**config.mk**
```make
export PLATFORM = ihp-sg13g2
export DESIGN_NAME = csi2_packet_tx_flat
export DESIGN_NICKNAME = d
export VERILOG_FILES = /design/src/rtl/csi2_pkg.sv /design/src/rtl/csi2_packet_tx_if.sv /design/src/rtl/csi2_crc16_2byte.sv /design/src/rtl/csi2_packet_tx.sv /design/src/flat_wrapper.sv
export SDC_FILE = /design/constraint.sdc
export NUM_CORES = 1
export LEC_CHECK = 0
export BUFFER_PORTS_ARGS = -buffer_cell sg13g2_buf_1
export CAP_MARGIN = 20
export CORE_MARGIN = 25
export CORE_UTILIZATION = 35
export CTS_CLUSTER_DIAMETER = 200
export CTS_CLUSTER_SIZE = 8
export DETAILED_ROUTE_END_ITERATION = 8
export PLACE_DENSITY = 0.52
export SETUP_SLACK_MARGIN = 0.3
export SLEW_MARGIN = 20
export SYNTH_ARGS = -nofsm -noshare
export SYNTH_HDL_FRONTEND = slang
export SYNTH_SLANG_ARGS = --single-unit
```
**constraint.sdc**
```tcl
create_clock -name sys_clk -period 2.35 [get_ports sys_clk]
set_input_delay 0.3525 -clock sys_clk [delete_from_list [all_inputs] [get_ports sys_clk]]
set_output_delay 0.3525 -clock sys_clk [all_outputs]
set_load 0.01 [all_outputs]
```
**src/rtl/csi2_pkg.sv**
```systemverilog
// Shared CSI-2 definitions: transmitter states, protocol constants and the header ECC.
// Latency: n/a (types, constants and a pure function).
// Backpressure: n/a.
package csi2_pkg;

  typedef enum logic [3:0] {
    ST_IDLE,
    ST_LP01,
    ST_LP00,
    ST_HS_ZERO,
    ST_SYNC,
    ST_HDR0,
    ST_HDR1,
    ST_PAYLOAD,
    ST_CRC,
    ST_TRAIL
  } state_t;

  localparam logic [7:0]  SYNC_BYTE   = 8'hB8;
  localparam logic [15:0] CRC_SEED    = 16'hFFFF;
  localparam logic [15:0] CRC_POLY    = 16'h8408;  // x^16+x^12+x^5+1, bit-reversed
  localparam logic [5:0]  DT_LONG_MIN = 6'h10;     // data types at or above this are long packets

  localparam logic [5:0] DT_FS    = 6'h00;
  localparam logic [5:0] DT_FE    = 6'h01;
  localparam logic [5:0] DT_RAW8  = 6'h2A;
  localparam logic [5:0] DT_RAW10 = 6'h2B;

  // Header ECC: each parity bit is the XOR of the header bits selected by its mask.
  // hdr[7:0] = {vc, dt}, hdr[23:8] = word count. Bits [7:6] of the result are zero.
  function automatic logic [7:0] ecc6(input logic [23:0] hdr);
    logic [5:0] p;
    p[0] = ^(hdr & 24'hF12CB7);
    p[1] = ^(hdr & 24'hF2555B);
    p[2] = ^(hdr & 24'h749A6D);
    p[3] = ^(hdr & 24'hB8E38E);
    p[4] = ^(hdr & 24'hDF03F0);
    p[5] = ^(hdr & 24'hEFFC00);
    return {2'b00, p};
  endfunction

endpackage

```
**src/rtl/csi2_packet_tx_if.sv**
```systemverilog
// Command and payload handshake bundle between a packet source and the CSI-2 transmitter.
// Latency: n/a (wires only).
// Backpressure: cmd_ready / data_ready are driven by the transmitter (slave side).
// Ports: cmd_valid/cmd_ready/cmd_vc/cmd_type/cmd_wc request a packet; data_i/data_valid/data_ready carry payload words.
interface csi2_packet_tx_if;
  logic        cmd_valid;
  logic        cmd_ready;
  logic [1:0]  cmd_vc;
  logic [5:0]  cmd_type;
  logic [15:0] cmd_wc;
  logic [15:0] data_i;
  logic        data_valid;
  logic        data_ready;

  modport master (
    output cmd_valid, cmd_vc, cmd_type, cmd_wc, data_i, data_valid,
    input  cmd_ready, data_ready
  );

  modport slave (
    input  cmd_valid, cmd_vc, cmd_type, cmd_wc, data_i, data_valid,
    output cmd_ready, data_ready
  );
endinterface

```
**src/rtl/csi2_crc16_2byte.sv**
```systemverilog
// CSI-2 payload CRC16 (reflected 0x8408), two bytes per clock, byte0 first, LSB first; also used by the receiver check.
// Latency: crc reflects the bytes presented with en one clock later; init reloads the seed.
// Backpressure: none; the caller decides when en is asserted.
// Ports: clk, rst (sync, active-high), init, en, byte0, byte1 in; crc out.
module csi2_crc16_2byte
  import csi2_pkg::*;
(
  input  logic        clk,
  input  logic        rst,
  input  logic        init,
  input  logic        en,
  input  logic [7:0]  byte0,
  input  logic [7:0]  byte1,
  output logic [15:0] crc
);

  function automatic logic [15:0] step8(input logic [15:0] c, input logic [7:0] b);
    logic [15:0] r;
    r = c;
    for (int i = 0; i < 8; i++) begin
      r = (r[0] ^ b[i]) ? ((r >> 1) ^ CRC_POLY) : (r >> 1);
    end
    return r;
  endfunction

  always_ff @(posedge clk) begin
    if (rst || init) begin
      crc <= CRC_SEED;
    end else if (en) begin
      crc <= step8(step8(crc, byte0), byte1);
    end
  end

endmodule

```
**src/rtl/csi2_packet_tx.sv**
```systemverilog
// Two-lane CSI-2 packet transmitter: LP11->LP01->LP00->HS-zero, sync, header+ECC, payload, CRC16, trail, back to LP11.
// Latency: sync byte appears T_LPX+T_PREPARE+T_ZERO+1 cycles after the accepting cycle; byte outputs decode the state.
// Backpressure: cmd_ready only in IDLE after T_EXIT LP11 cycles; HS never pauses, missing payload is sent as 0x00.
// Ports: sys_clk, reset (sync, active-high), host (slave modport: command + payload handshake),
//        lane0_byte/lane1_byte/hs_en to the serializers, lp_p/lp_n to the LP buffers, busy and error pulses.
module csi2_packet_tx
  import csi2_pkg::*;
#(
  parameter int T_LPX     = 2,
  parameter int T_PREPARE = 2,
  parameter int T_ZERO    = 6,
  parameter int T_TRAIL   = 4,
  parameter int T_EXIT    = 4
) (
  input  logic              sys_clk,
  input  logic              reset,
  csi2_packet_tx_if.slave   host,
  output logic [7:0]        lane0_byte,
  output logic [7:0]        lane1_byte,
  output logic              hs_en,
  output logic              lp_p,
  output logic              lp_n,
  output logic              busy,
  output logic              err_underrun,
  output logic              err_odd_wc
);

  // Timed states count cnt from N-1 down to 0, so they last exactly N cycles.
  localparam logic [15:0] LPX_LOAD   = 16'(T_LPX - 1);
  localparam logic [15:0] PREP_LOAD  = 16'(T_PREPARE - 1);
  localparam logic [15:0] ZERO_LOAD  = 16'(T_ZERO - 1);
  localparam logic [15:0] TRAIL_LOAD = 16'(T_TRAIL - 1);
  localparam logic [7:0]  EXIT_MAX   = 8'(T_EXIT);

  state_t      state, state_nxt;
  logic [15:0] cnt, cnt_nxt;
  logic [7:0]  exit_cnt;
  logic [1:0]  vc;
  logic [5:0]  dt;
  logic [15:0] wc;
  logic        last0_b7, last1_b7;
  logic [15:0] crc;
  logic        crc_init, crc_en;
  logic        accept, cmd_long, odd_reject, pkt_long, trail_done;

  assign host.cmd_ready = (state == ST_IDLE) && (exit_cnt >= EXIT_MAX) && !reset;
  assign accept         = host.cmd_valid && host.cmd_ready;
  assign cmd_long       = host.cmd_type >= DT_LONG_MIN;
  assign odd_reject     = accept && cmd_long && host.cmd_wc[0];
  assign err_odd_wc     = odd_reject;
  assign pkt_long       = dt >= DT_LONG_MIN;
  assign trail_done     = (state == ST_TRAIL) && (cnt == 16'd0);

  assign busy  = (state != ST_IDLE);
  assign hs_en = (state == ST_HS_ZERO) || (state == ST_SYNC) || (state == ST_HDR0) ||
                 (state == ST_HDR1) || (state == ST_PAYLOAD) || (state == ST_CRC) ||
                 (state == ST_TRAIL);
  assign lp_p  = (state == ST_IDLE);
  assign lp_n  = (state == ST_IDLE) || (state == ST_LP01);

  always_ff @(posedge sys_clk) begin
    if (reset) begin
      state    <= ST_IDLE;
      cnt      <= 16'd0;
      exit_cnt <= EXIT_MAX;
      vc       <= 2'd0;
      dt       <= 6'd0;
      wc       <= 16'd0;
      last0_b7 <= 1'b0;
      last1_b7 <= 1'b0;
    end else begin
      state <= state_nxt;
      cnt   <= cnt_nxt;
      if (accept) begin
        vc <= host.cmd_vc;
        dt <= host.cmd_type;
        wc <= host.cmd_wc;
      end
      if (odd_reject || trail_done) begin
        exit_cnt <= 8'd0;
      end else if ((state == ST_IDLE) && (exit_cnt < EXIT_MAX)) begin
        exit_cnt <= exit_cnt + 8'd1;
      end
      // Trail inverts the MSB of the last HS byte, so freeze it while trailing.
      if (state != ST_TRAIL) begin
        last0_b7 <= lane0_byte[7];
        last1_b7 <= lane1_byte[7];
      end
    end
  end

  always_comb begin
    state_nxt       = state;
    cnt_nxt         = (cnt != 16'd0) ? cnt - 16'd1 : cnt;
    lane0_byte      = 8'h00;
    lane1_byte      = 8'h00;
    host.data_ready = 1'b0;
    err_underrun    = 1'b0;
    crc_init        = 1'b0;
    crc_en          = 1'b0;
    unique case (state)
      ST_IDLE: begin
        if (accept && !odd_reject) begin
          state_nxt = ST_LP01;
          cnt_nxt   = LPX_LOAD;
        end
      end
      ST_LP01: begin
        if (cnt == 16'd0) begin
          state_nxt = ST_LP00;
          cnt_nxt   = PREP_LOAD;
        end
      end
      ST_LP00: begin
        if (cnt == 16'd0) begin
          state_nxt = ST_HS_ZERO;
          cnt_nxt   = ZERO_LOAD;
        end
      end
      ST_HS_ZERO: begin
        if (cnt == 16'd0) state_nxt = ST_SYNC;
      end
      ST_SYNC: begin
        lane0_byte = SYNC_BYTE;
        lane1_byte = SYNC_BYTE;
        crc_init   = 1'b1;
        state_nxt  = ST_HDR0;
      end
      ST_HDR0: begin
        lane0_byte = {vc, dt};
        lane1_byte = wc[7:0];
        state_nxt  = ST_HDR1;
      end
      ST_HDR1: begin
        lane0_byte = wc[15:8];
        lane1_byte = ecc6({wc, vc, dt});
        if (!pkt_long) begin
          state_nxt = ST_TRAIL;
          cnt_nxt   = TRAIL_LOAD;
        end else if (wc == 16'd0) begin
          state_nxt = ST_CRC;
        end else begin
          state_nxt = ST_PAYLOAD;
          cnt_nxt   = {1'b0, wc[15:1]} - 16'd1;
        end
      end
      ST_PAYLOAD: begin
        host.data_ready = 1'b1;
        crc_en          = 1'b1;
        if (host.data_valid) begin
          lane0_byte = host.data_i[7:0];
          lane1_byte = host.data_i[15:8];
        end else begin
          err_underrun = 1'b1;
        end
        if (cnt == 16'd0) state_nxt = ST_CRC;
      end
      ST_CRC: begin
        lane0_byte = crc[7:0];
        lane1_byte = crc[15:8];
        state_nxt  = ST_TRAIL;
        cnt_nxt    = TRAIL_LOAD;
      end
      ST_TRAIL: begin
        lane0_byte = {8{~last0_b7}};
        lane1_byte = {8{~last1_b7}};
        if (cnt == 16'd0) state_nxt = ST_IDLE;
      end
      default: state_nxt = ST_IDLE;
    endcase
  end

  csi2_crc16_2byte u_crc (
    .clk   (sys_clk),
    .rst   (reset),
    .init  (crc_init),
    .en    (crc_en),
    .byte0 (lane0_byte),
    .byte1 (lane1_byte),
    .crc   (crc)
  );

endmodule

```
**src/flat_wrapper.sv**
```systemverilog
// flat-port wrapper written by rule: the top's interface ports become plain ports
module csi2_packet_tx_flat import csi2_pkg::*;
#(
  parameter int T_LPX     = 2,
  parameter int T_PREPARE = 2,
  parameter int T_ZERO    = 6,
  parameter int T_TRAIL   = 4,
  parameter int T_EXIT    = 4
)
  (sys_clk, reset, lane0_byte, lane1_byte, hs_en, lp_p, lp_n, busy, err_underrun, err_odd_wc, host_cmd_valid, host_cmd_vc, host_cmd_type, host_cmd_wc, host_data_i, host_data_valid, host_cmd_ready, host_data_ready);
  csi2_packet_tx_if host_i ();
  input  logic sys_clk;
  input  logic reset;
  output logic [7:0] lane0_byte;
  output logic [7:0] lane1_byte;
  output logic hs_en;
  output logic lp_p;
  output logic lp_n;
  output logic busy;
  output logic err_underrun;
  output logic err_odd_wc;
  input wire logic [$bits(host_i.cmd_valid)-1:0] host_cmd_valid;
  input wire logic [$bits(host_i.cmd_vc)-1:0] host_cmd_vc;
  input wire logic [$bits(host_i.cmd_type)-1:0] host_cmd_type;
  input wire logic [$bits(host_i.cmd_wc)-1:0] host_cmd_wc;
  input wire logic [$bits(host_i.data_i)-1:0] host_data_i;
  input wire logic [$bits(host_i.data_valid)-1:0] host_data_valid;
  output wire logic [$bits(host_i.cmd_ready)-1:0] host_cmd_ready;
  output wire logic [$bits(host_i.data_ready)-1:0] host_data_ready;
  assign host_i.cmd_valid = host_cmd_valid;
  assign host_i.cmd_vc = host_cmd_vc;
  assign host_i.cmd_type = host_cmd_type;
  assign host_i.cmd_wc = host_cmd_wc;
  assign host_i.data_i = host_data_i;
  assign host_i.data_valid = host_data_valid;
  assign host_cmd_ready = host_i.cmd_ready;
  assign host_data_ready = host_i.data_ready;
  csi2_packet_tx #(.T_LPX(T_LPX), .T_PREPARE(T_PREPARE), .T_ZERO(T_ZERO), .T_TRAIL(T_TRAIL), .T_EXIT(T_EXIT)) u_core (.sys_clk(sys_clk), .reset(reset), .host(host_i), .lane0_byte(lane0_byte), .lane1_byte(lane1_byte), .hs_en(hs_en), .lp_p(lp_p), .lp_n(lp_n), .busy(busy), .err_underrun(err_underrun), .err_odd_wc(err_odd_wc));
endmodule
```
Word level (Yosys, flattened, before mapping)
Cells that the tools add are included.
- latch bits: 0
- bits in writable memories: 0
- register bits after elaboration: 70
- output and inout port bits: 24
- word-level logic and storage cells: 142
- memories: 0
- bits of input ports: 44
- bits in read-only memories: 0
- divide/modulo/power cells: 0
- multiply operators: 0
- reduce and logical (&&, ||, !) cells: 33
- mux-type cells: 42
- shift-type cells: 0
- eq/ne operators: 16
- $lt $le $gt $ge: 4
- bitwise operators: 34
- $add $sub $neg: 3
- operator list (cell ; count):
    $mux W16 ; 22
    $reduce_xor A24 Y1 ; 6
    $pmux W8 S6 ; 2
    $pmux W16 S5 ; 1
    $not A2 Y3 ; 16
    $pmux W4 S10 ; 1
    $logic_not A16 Y1 ; 2
    $mux W4 ; 8
    $eq A4 B3 Y1 const B ; 4
    $mux W8 ; 2
    $reduce_bool A16 Y1 ; 1
    $sub A15 B1 Y16 const B ; 1
    $sub A16 B1 Y16 const B ; 1
    $xor A1 B1 Y1 ; 16
    $ge A6 B5 Y1 const B ; 2
    $logic_or A1 B1 Y1 ; 9
    $add A8 B1 Y8 const B ; 1
    $eq A4 B2 Y1 const B ; 2
    $eq A4 B4 Y1 const B ; 2
    $ge A8 B3 Y1 const B ; 1
    $logic_and A1 B1 Y1 ; 8
    $lt A8 B3 Y1 const B ; 1
    $ne A2 B2 Y1 const B ; 4
    $mux W3 ; 2
    11 further kinds ; 17

Logic depth before layout (Yosys ltp)
- depth after elaboration: 34
- gate-level depth with buffers: 15
- mapped depth without buffers: 11

Modules after synthesis
A second synthesis with hierarchy kept.
- cell total of the unflattened synthesis: 661
- area total of the unflattened synthesis: 9640.9 µm²
- by module, submodules not included (module ; cells each ; times used ; area each (µm²) ; sequential area each (µm²)):
    csi2_packet_tx ; 528 ; 1 ; 7492.7 ; 2645.4
    csi2_crc16_2byte ; 133 ; 1 ; 2148.1 ; 783.8

Least setup slack after synthesis
OpenSTA, ideal clock, no wires.
- path kind: register to register
- from: reg u_core.state[2]
- to: reg u_core.u_crc.crc[2]
- data arrival time: 1947 ps
- buffers on the path: 3
- period minus slack after synthesis: 2066 ps
- library setup time: 119 ps
- stages on the path, launching flop included: 14
- data required time: 2231 ps
- path slack: 284 ps
- cell sequence: dfrbpq_1 > buf_8 > nor2b_2 > buf_8 > and3_1 > buf_2 > a221oi_1 > mux2_1 > xnor2_1 > xnor2_1 > xnor2_1 > mux2_1 > or3_1 > a21o_1
- word-level cells in the longest chain between the ends: 20
- elaborated cells on any way between the ends: 34
- classes of those cells: eq/ne (6); mux (18); bitwise (9); reduce/logical (1)
- ends and longest elaborated chain (item ; RTL line ; text):
    from (decl) ; csi2_packet_tx.sv:35 ; state_t state, state_nxt;
    from (signal assigned) ; csi2_packet_tx.sv:72 ; state <= state_nxt;
    $eq A4 B4 Y1 or $eq A4 B3 Y1 (tied branches) ; csi2_packet_tx.sv:101 ; unique case (state)
    $pmux W8 S6 ; csi2_packet_tx.sv:101 ;
    $xor A1 B1 Y1 ; csi2_crc16_2byte.sv:21 ; r = (r[0] ^ b[i]) ? ((r >> 1) ^ CRC_POLY) : (r >> 1);
    $mux W16 (4 in series) ; csi2_crc16_2byte.sv:21 ;
    $xor A1 B1 Y1 ; csi2_crc16_2byte.sv:21 ;
    $mux W16 (4 in series) ; csi2_crc16_2byte.sv:21 ;
    $xor A1 B1 Y1 ; csi2_crc16_2byte.sv:21 ;
    $mux W16 (4 in series) ; csi2_crc16_2byte.sv:21 ;
    $xor A1 B1 Y1 ; csi2_crc16_2byte.sv:21 ;
    $mux W16 (2 in series) ; csi2_crc16_2byte.sv:21 ;
    to (signal assigned) ; csi2_crc16_2byte.sv:30 ; crc <= step8(step8(crc, byte0), byte1);
    to (decl) ; csi2_crc16_2byte.sv:14 ; output logic [15:0] crc
Several ways; a longest one is shown, not always the timed one.
A chain may end at the register's enable or synchronous reset.

Final worst setup path
Same ends and word-level chain as after synthesis.

==> metrics.txt <==
outcome complete, but fails checks; failing checks fanout limit; max-fanout violation count 1; DP Wirelength 20,920 um; reg2reg path depth 13; clk slew on worst S/H paths 30 ps; Num CTS Buffers 17; global route overflow 0; clock tree root driver cell buf_8; Mapped Cells 719; H-tree depth 4; drt wl/cell 27.49 um; share of post-route cells with drive strength above 1 8.908%; Startpoint Class flip-flop; starting density of the core 35.44%; compound-gate portion of the synthesized area 12.64%; Worst Setup SP u_core.state[2]; post-synthesis mux area share 6.341%; antenna-violating nets left 0; syn avg cell area 14.33 sq um; leakage 1082 nW; Hold Path Depth 2; DR DRC count 0; Iter 0 DRT Violations 275; top cells by count, synth xnor2_1, dfrbpq_1, nor2_1; Yosys cell types 35; Worst path depth 13; Final Slew Violations 0; maxcap violations 0; Total Nets Final 979; worst r2r dst u_core.u_crc.crc[2]; top-count cell post-synth xnor2_1; maximum VDD drop 6155 uV; CP arrival 2310 ps; die area 0.04909 sq mm; register-to-register setup slack 230 ps; vias in the first global route 5,559; synth top area cells dfrbpq_1, xnor2_1, mux2_1; Worst setup EP type flip-flop; antenna violations before repair 0; Tmin final 2118 ps; Final setup viols 0; synthesized cell area 0.01030 sq mm; period utilization 90.14%; Layout Area Growth over Synthesis 22.75%; pwr dens 384.6 mW/mm^2; Critical-path top delay cell dfrbpq_2; main combinational cell family by area after synthesis simple AND/OR/NAND/NOR gates; Seq/Total Area, Yosys 33.29%; vias per inst 5.914; hold buffer count at cts 0; DRT Metal2 WL 13,190 um; XOR/XNOR Fraction of Synth Area 14.37%; Critical Setup Path Class flip-flop to flip-flop; YS warnings 1; global placer's final weighted congestion 0.5099; Hold WC Path Type primary input to flip-flop; Worst Setup EP u_core.u_crc.crc[2]; Routed Metal3 length 11,940 um; First-pass DRT Iterations 5; Slew @ Worst Pin 303.3 ps; simple-gate area share of the yosys netlist 26.31%; GRT Overall Usage 7.114%; routed wire length 25,930 um; Ports 68; via count 5,577; final hold vios 0; Final Skew 12.01 ps; crit path buf inv count 3; Synth top area share 33.29%; unrepaired setup endpoints after global routing yes; first-pass GRT wire length 38,830 um; Post-Route Utilization 43.51%; CP max stage delay 200 ps; Die W 221.6 um; Req. time, crit path 2540 ps; Min Hold Slack 243.2 ps; diode count 0; Sum Neg Setup Slack 0 ps; Die Y 221.6 um; pin count of the biggest net entering global routing 17; core area 0.02907 sq mm; clock sink count 70; Slew HR 87.90%; #FFs+latches synth 70; f_max 0.4721 GHz; top cell type by total area after synthesis dfrbpq_1; top_reg_cell synth dfrbpq_1; reg2reg start u_core.state[2]; CTS tree built; Crit path top cell by count xnor2_1; CP top delay family simple AND/OR/NAND/NOR gates; Port Buf Inserts 67; std cell rows 45; sequence of cells on the critical path nor2b_2 -> buf_1 -> and3_2 -> buf_8 -> a221oi_1 -> mux2_1 -> xnor2_1 -> xnor2_1 -> xnor2_1 -> buf_8 -> mux2_1 -> or3_1 -> a21o_1; critical path peak fanout 7; Clock Latency Late Sink 300 ps; Clock Path Buffers 2; Tap Count 0; Routed Metal4 length 797 um
-- flip-flops by register name (all words and copies together) (netlist names) --
signal / count
u_core.cnt: 16
u_core.u_crc.crc: 16
u_core.wc: 16
u_core.exit_cnt: 8
u_core.dt: 6
u_core.state: 4
u_core.vc: 2
u_core.last0_b7: 1
u_core.last1_b7: 1
-- report_power, final --
group | internal, mW | switching [mW] | total (mW)
sequential | 1.79 | 0.142 | 1.94
clock | 1.03 | 0.446 | 1.48
combinational | 0.686 | 0.764 | 1.45
total | 3.51 | 1.35 | 4.86
-- worst reg2reg max path, stage delays in order (launching register included) --
cell and delay, ps:
dfrbpq_2 200, nor2b_2 200, buf_1 110, and3_2 160, buf_8 90, a221oi_1 110
mux2_1 190, xnor2_1 120, xnor2_1 160, xnor2_1 150, buf_8 120, mux2_1 170
or3_1 150, a21o_1 100
-- how the worst min path moves through the flow --
stage | start | end | slack (ps)
floorplan | u_core.exit_cnt[7] | u_core.exit_cnt[7] | 250
global placement | u_core.exit_cnt[7] | u_core.exit_cnt[7] | 260
detailed placement | u_core.exit_cnt[5] | u_core.exit_cnt[5] | 270
CTS | host_cmd_wc[4] | u_core.wc[4] | 210
global route | host_cmd_wc[2] | u_core.wc[2] | 210
finish | host_cmd_wc[2] | u_core.wc[2] | 240
-- per-layer routing --
metal,track usage [%],vias to the layer above,share of wire [%]
Metal1,-,2877,-
Metal2,16.94,2533,51
Metal3,11.96,167,46
Metal4,0.06338,0,3.1
Metal5,0,-,0
-- final cells by class --
class	instances	area [sq um]
flip-flops and latches	70	3444
inverters	25	143.3
multi-input cells	561	6243
fillers	1850	16420
clock inverters	10	54.43
tie cells	70	508.0
clock buffers	17	749.3
repair buffers	190	1504
-- stage by stage --
| step | total power [mW] | instance area, sq um | setup slack (ps) | instances |
|---|---|---|---|---|
| after floorplan | 2.976 | 10800 | 300.1 | 788 |
| after global placement | 3.288 | 11220 | 112.8 | 861 |
| after detailed placement | 3.310 | 11220 | 94.37 | 861 |
| after CTS | 4.841 | 12350 | 254.9 | 916 |
| after global routing | 5.127 | 12650 | 115.8 | 943 |
| final | 4.864 | 12650 | 231.8 | 943 |
-- placed cells by master (no fill, tap or decap), types with 14 or more instances in the layout --
master | synthesis | routed
buf_1 | 42 | 164
and2_1 | 23 | 21
a22oi_1 | 27 | 27
nand3_1 | 22 | 22
xnor2_1 | 75 | 75
buf_2 | 11 | 20
o21ai_1 | 36 | 36
nor2b_1 | 33 | 32
dfrbpq_1 | 70 | 62
a21oi_1 | 36 | 32
mux2_1 | 36 | 35
tiehi | 1 | 70
nor2_1 | 61 | 57
buf_16 | 0 | 16
inv_1 | 24 | 33
nor3_1 | 23 | 22
xor2_1 | 27 | 27
nand2_1 | 51 | 47
a221oi_1 | 14 | 14
nand2b_1 | 26 | 25
-- cells by family after synthesis --
kind of cell / after synthesis
flops: 70
compound gates: 125
other cells: 1
xor+xnor: 102
buf+inv: 87
mux: 36
simple gates: 298
-- timing repair --
item,CTS,global route
cloned,0,0
pin swaps,22,28
endpoints found under the setup margin,32,54
gates resized for setup,22,21
setup buffers,28,27
(Power assumes the default switching activity.)
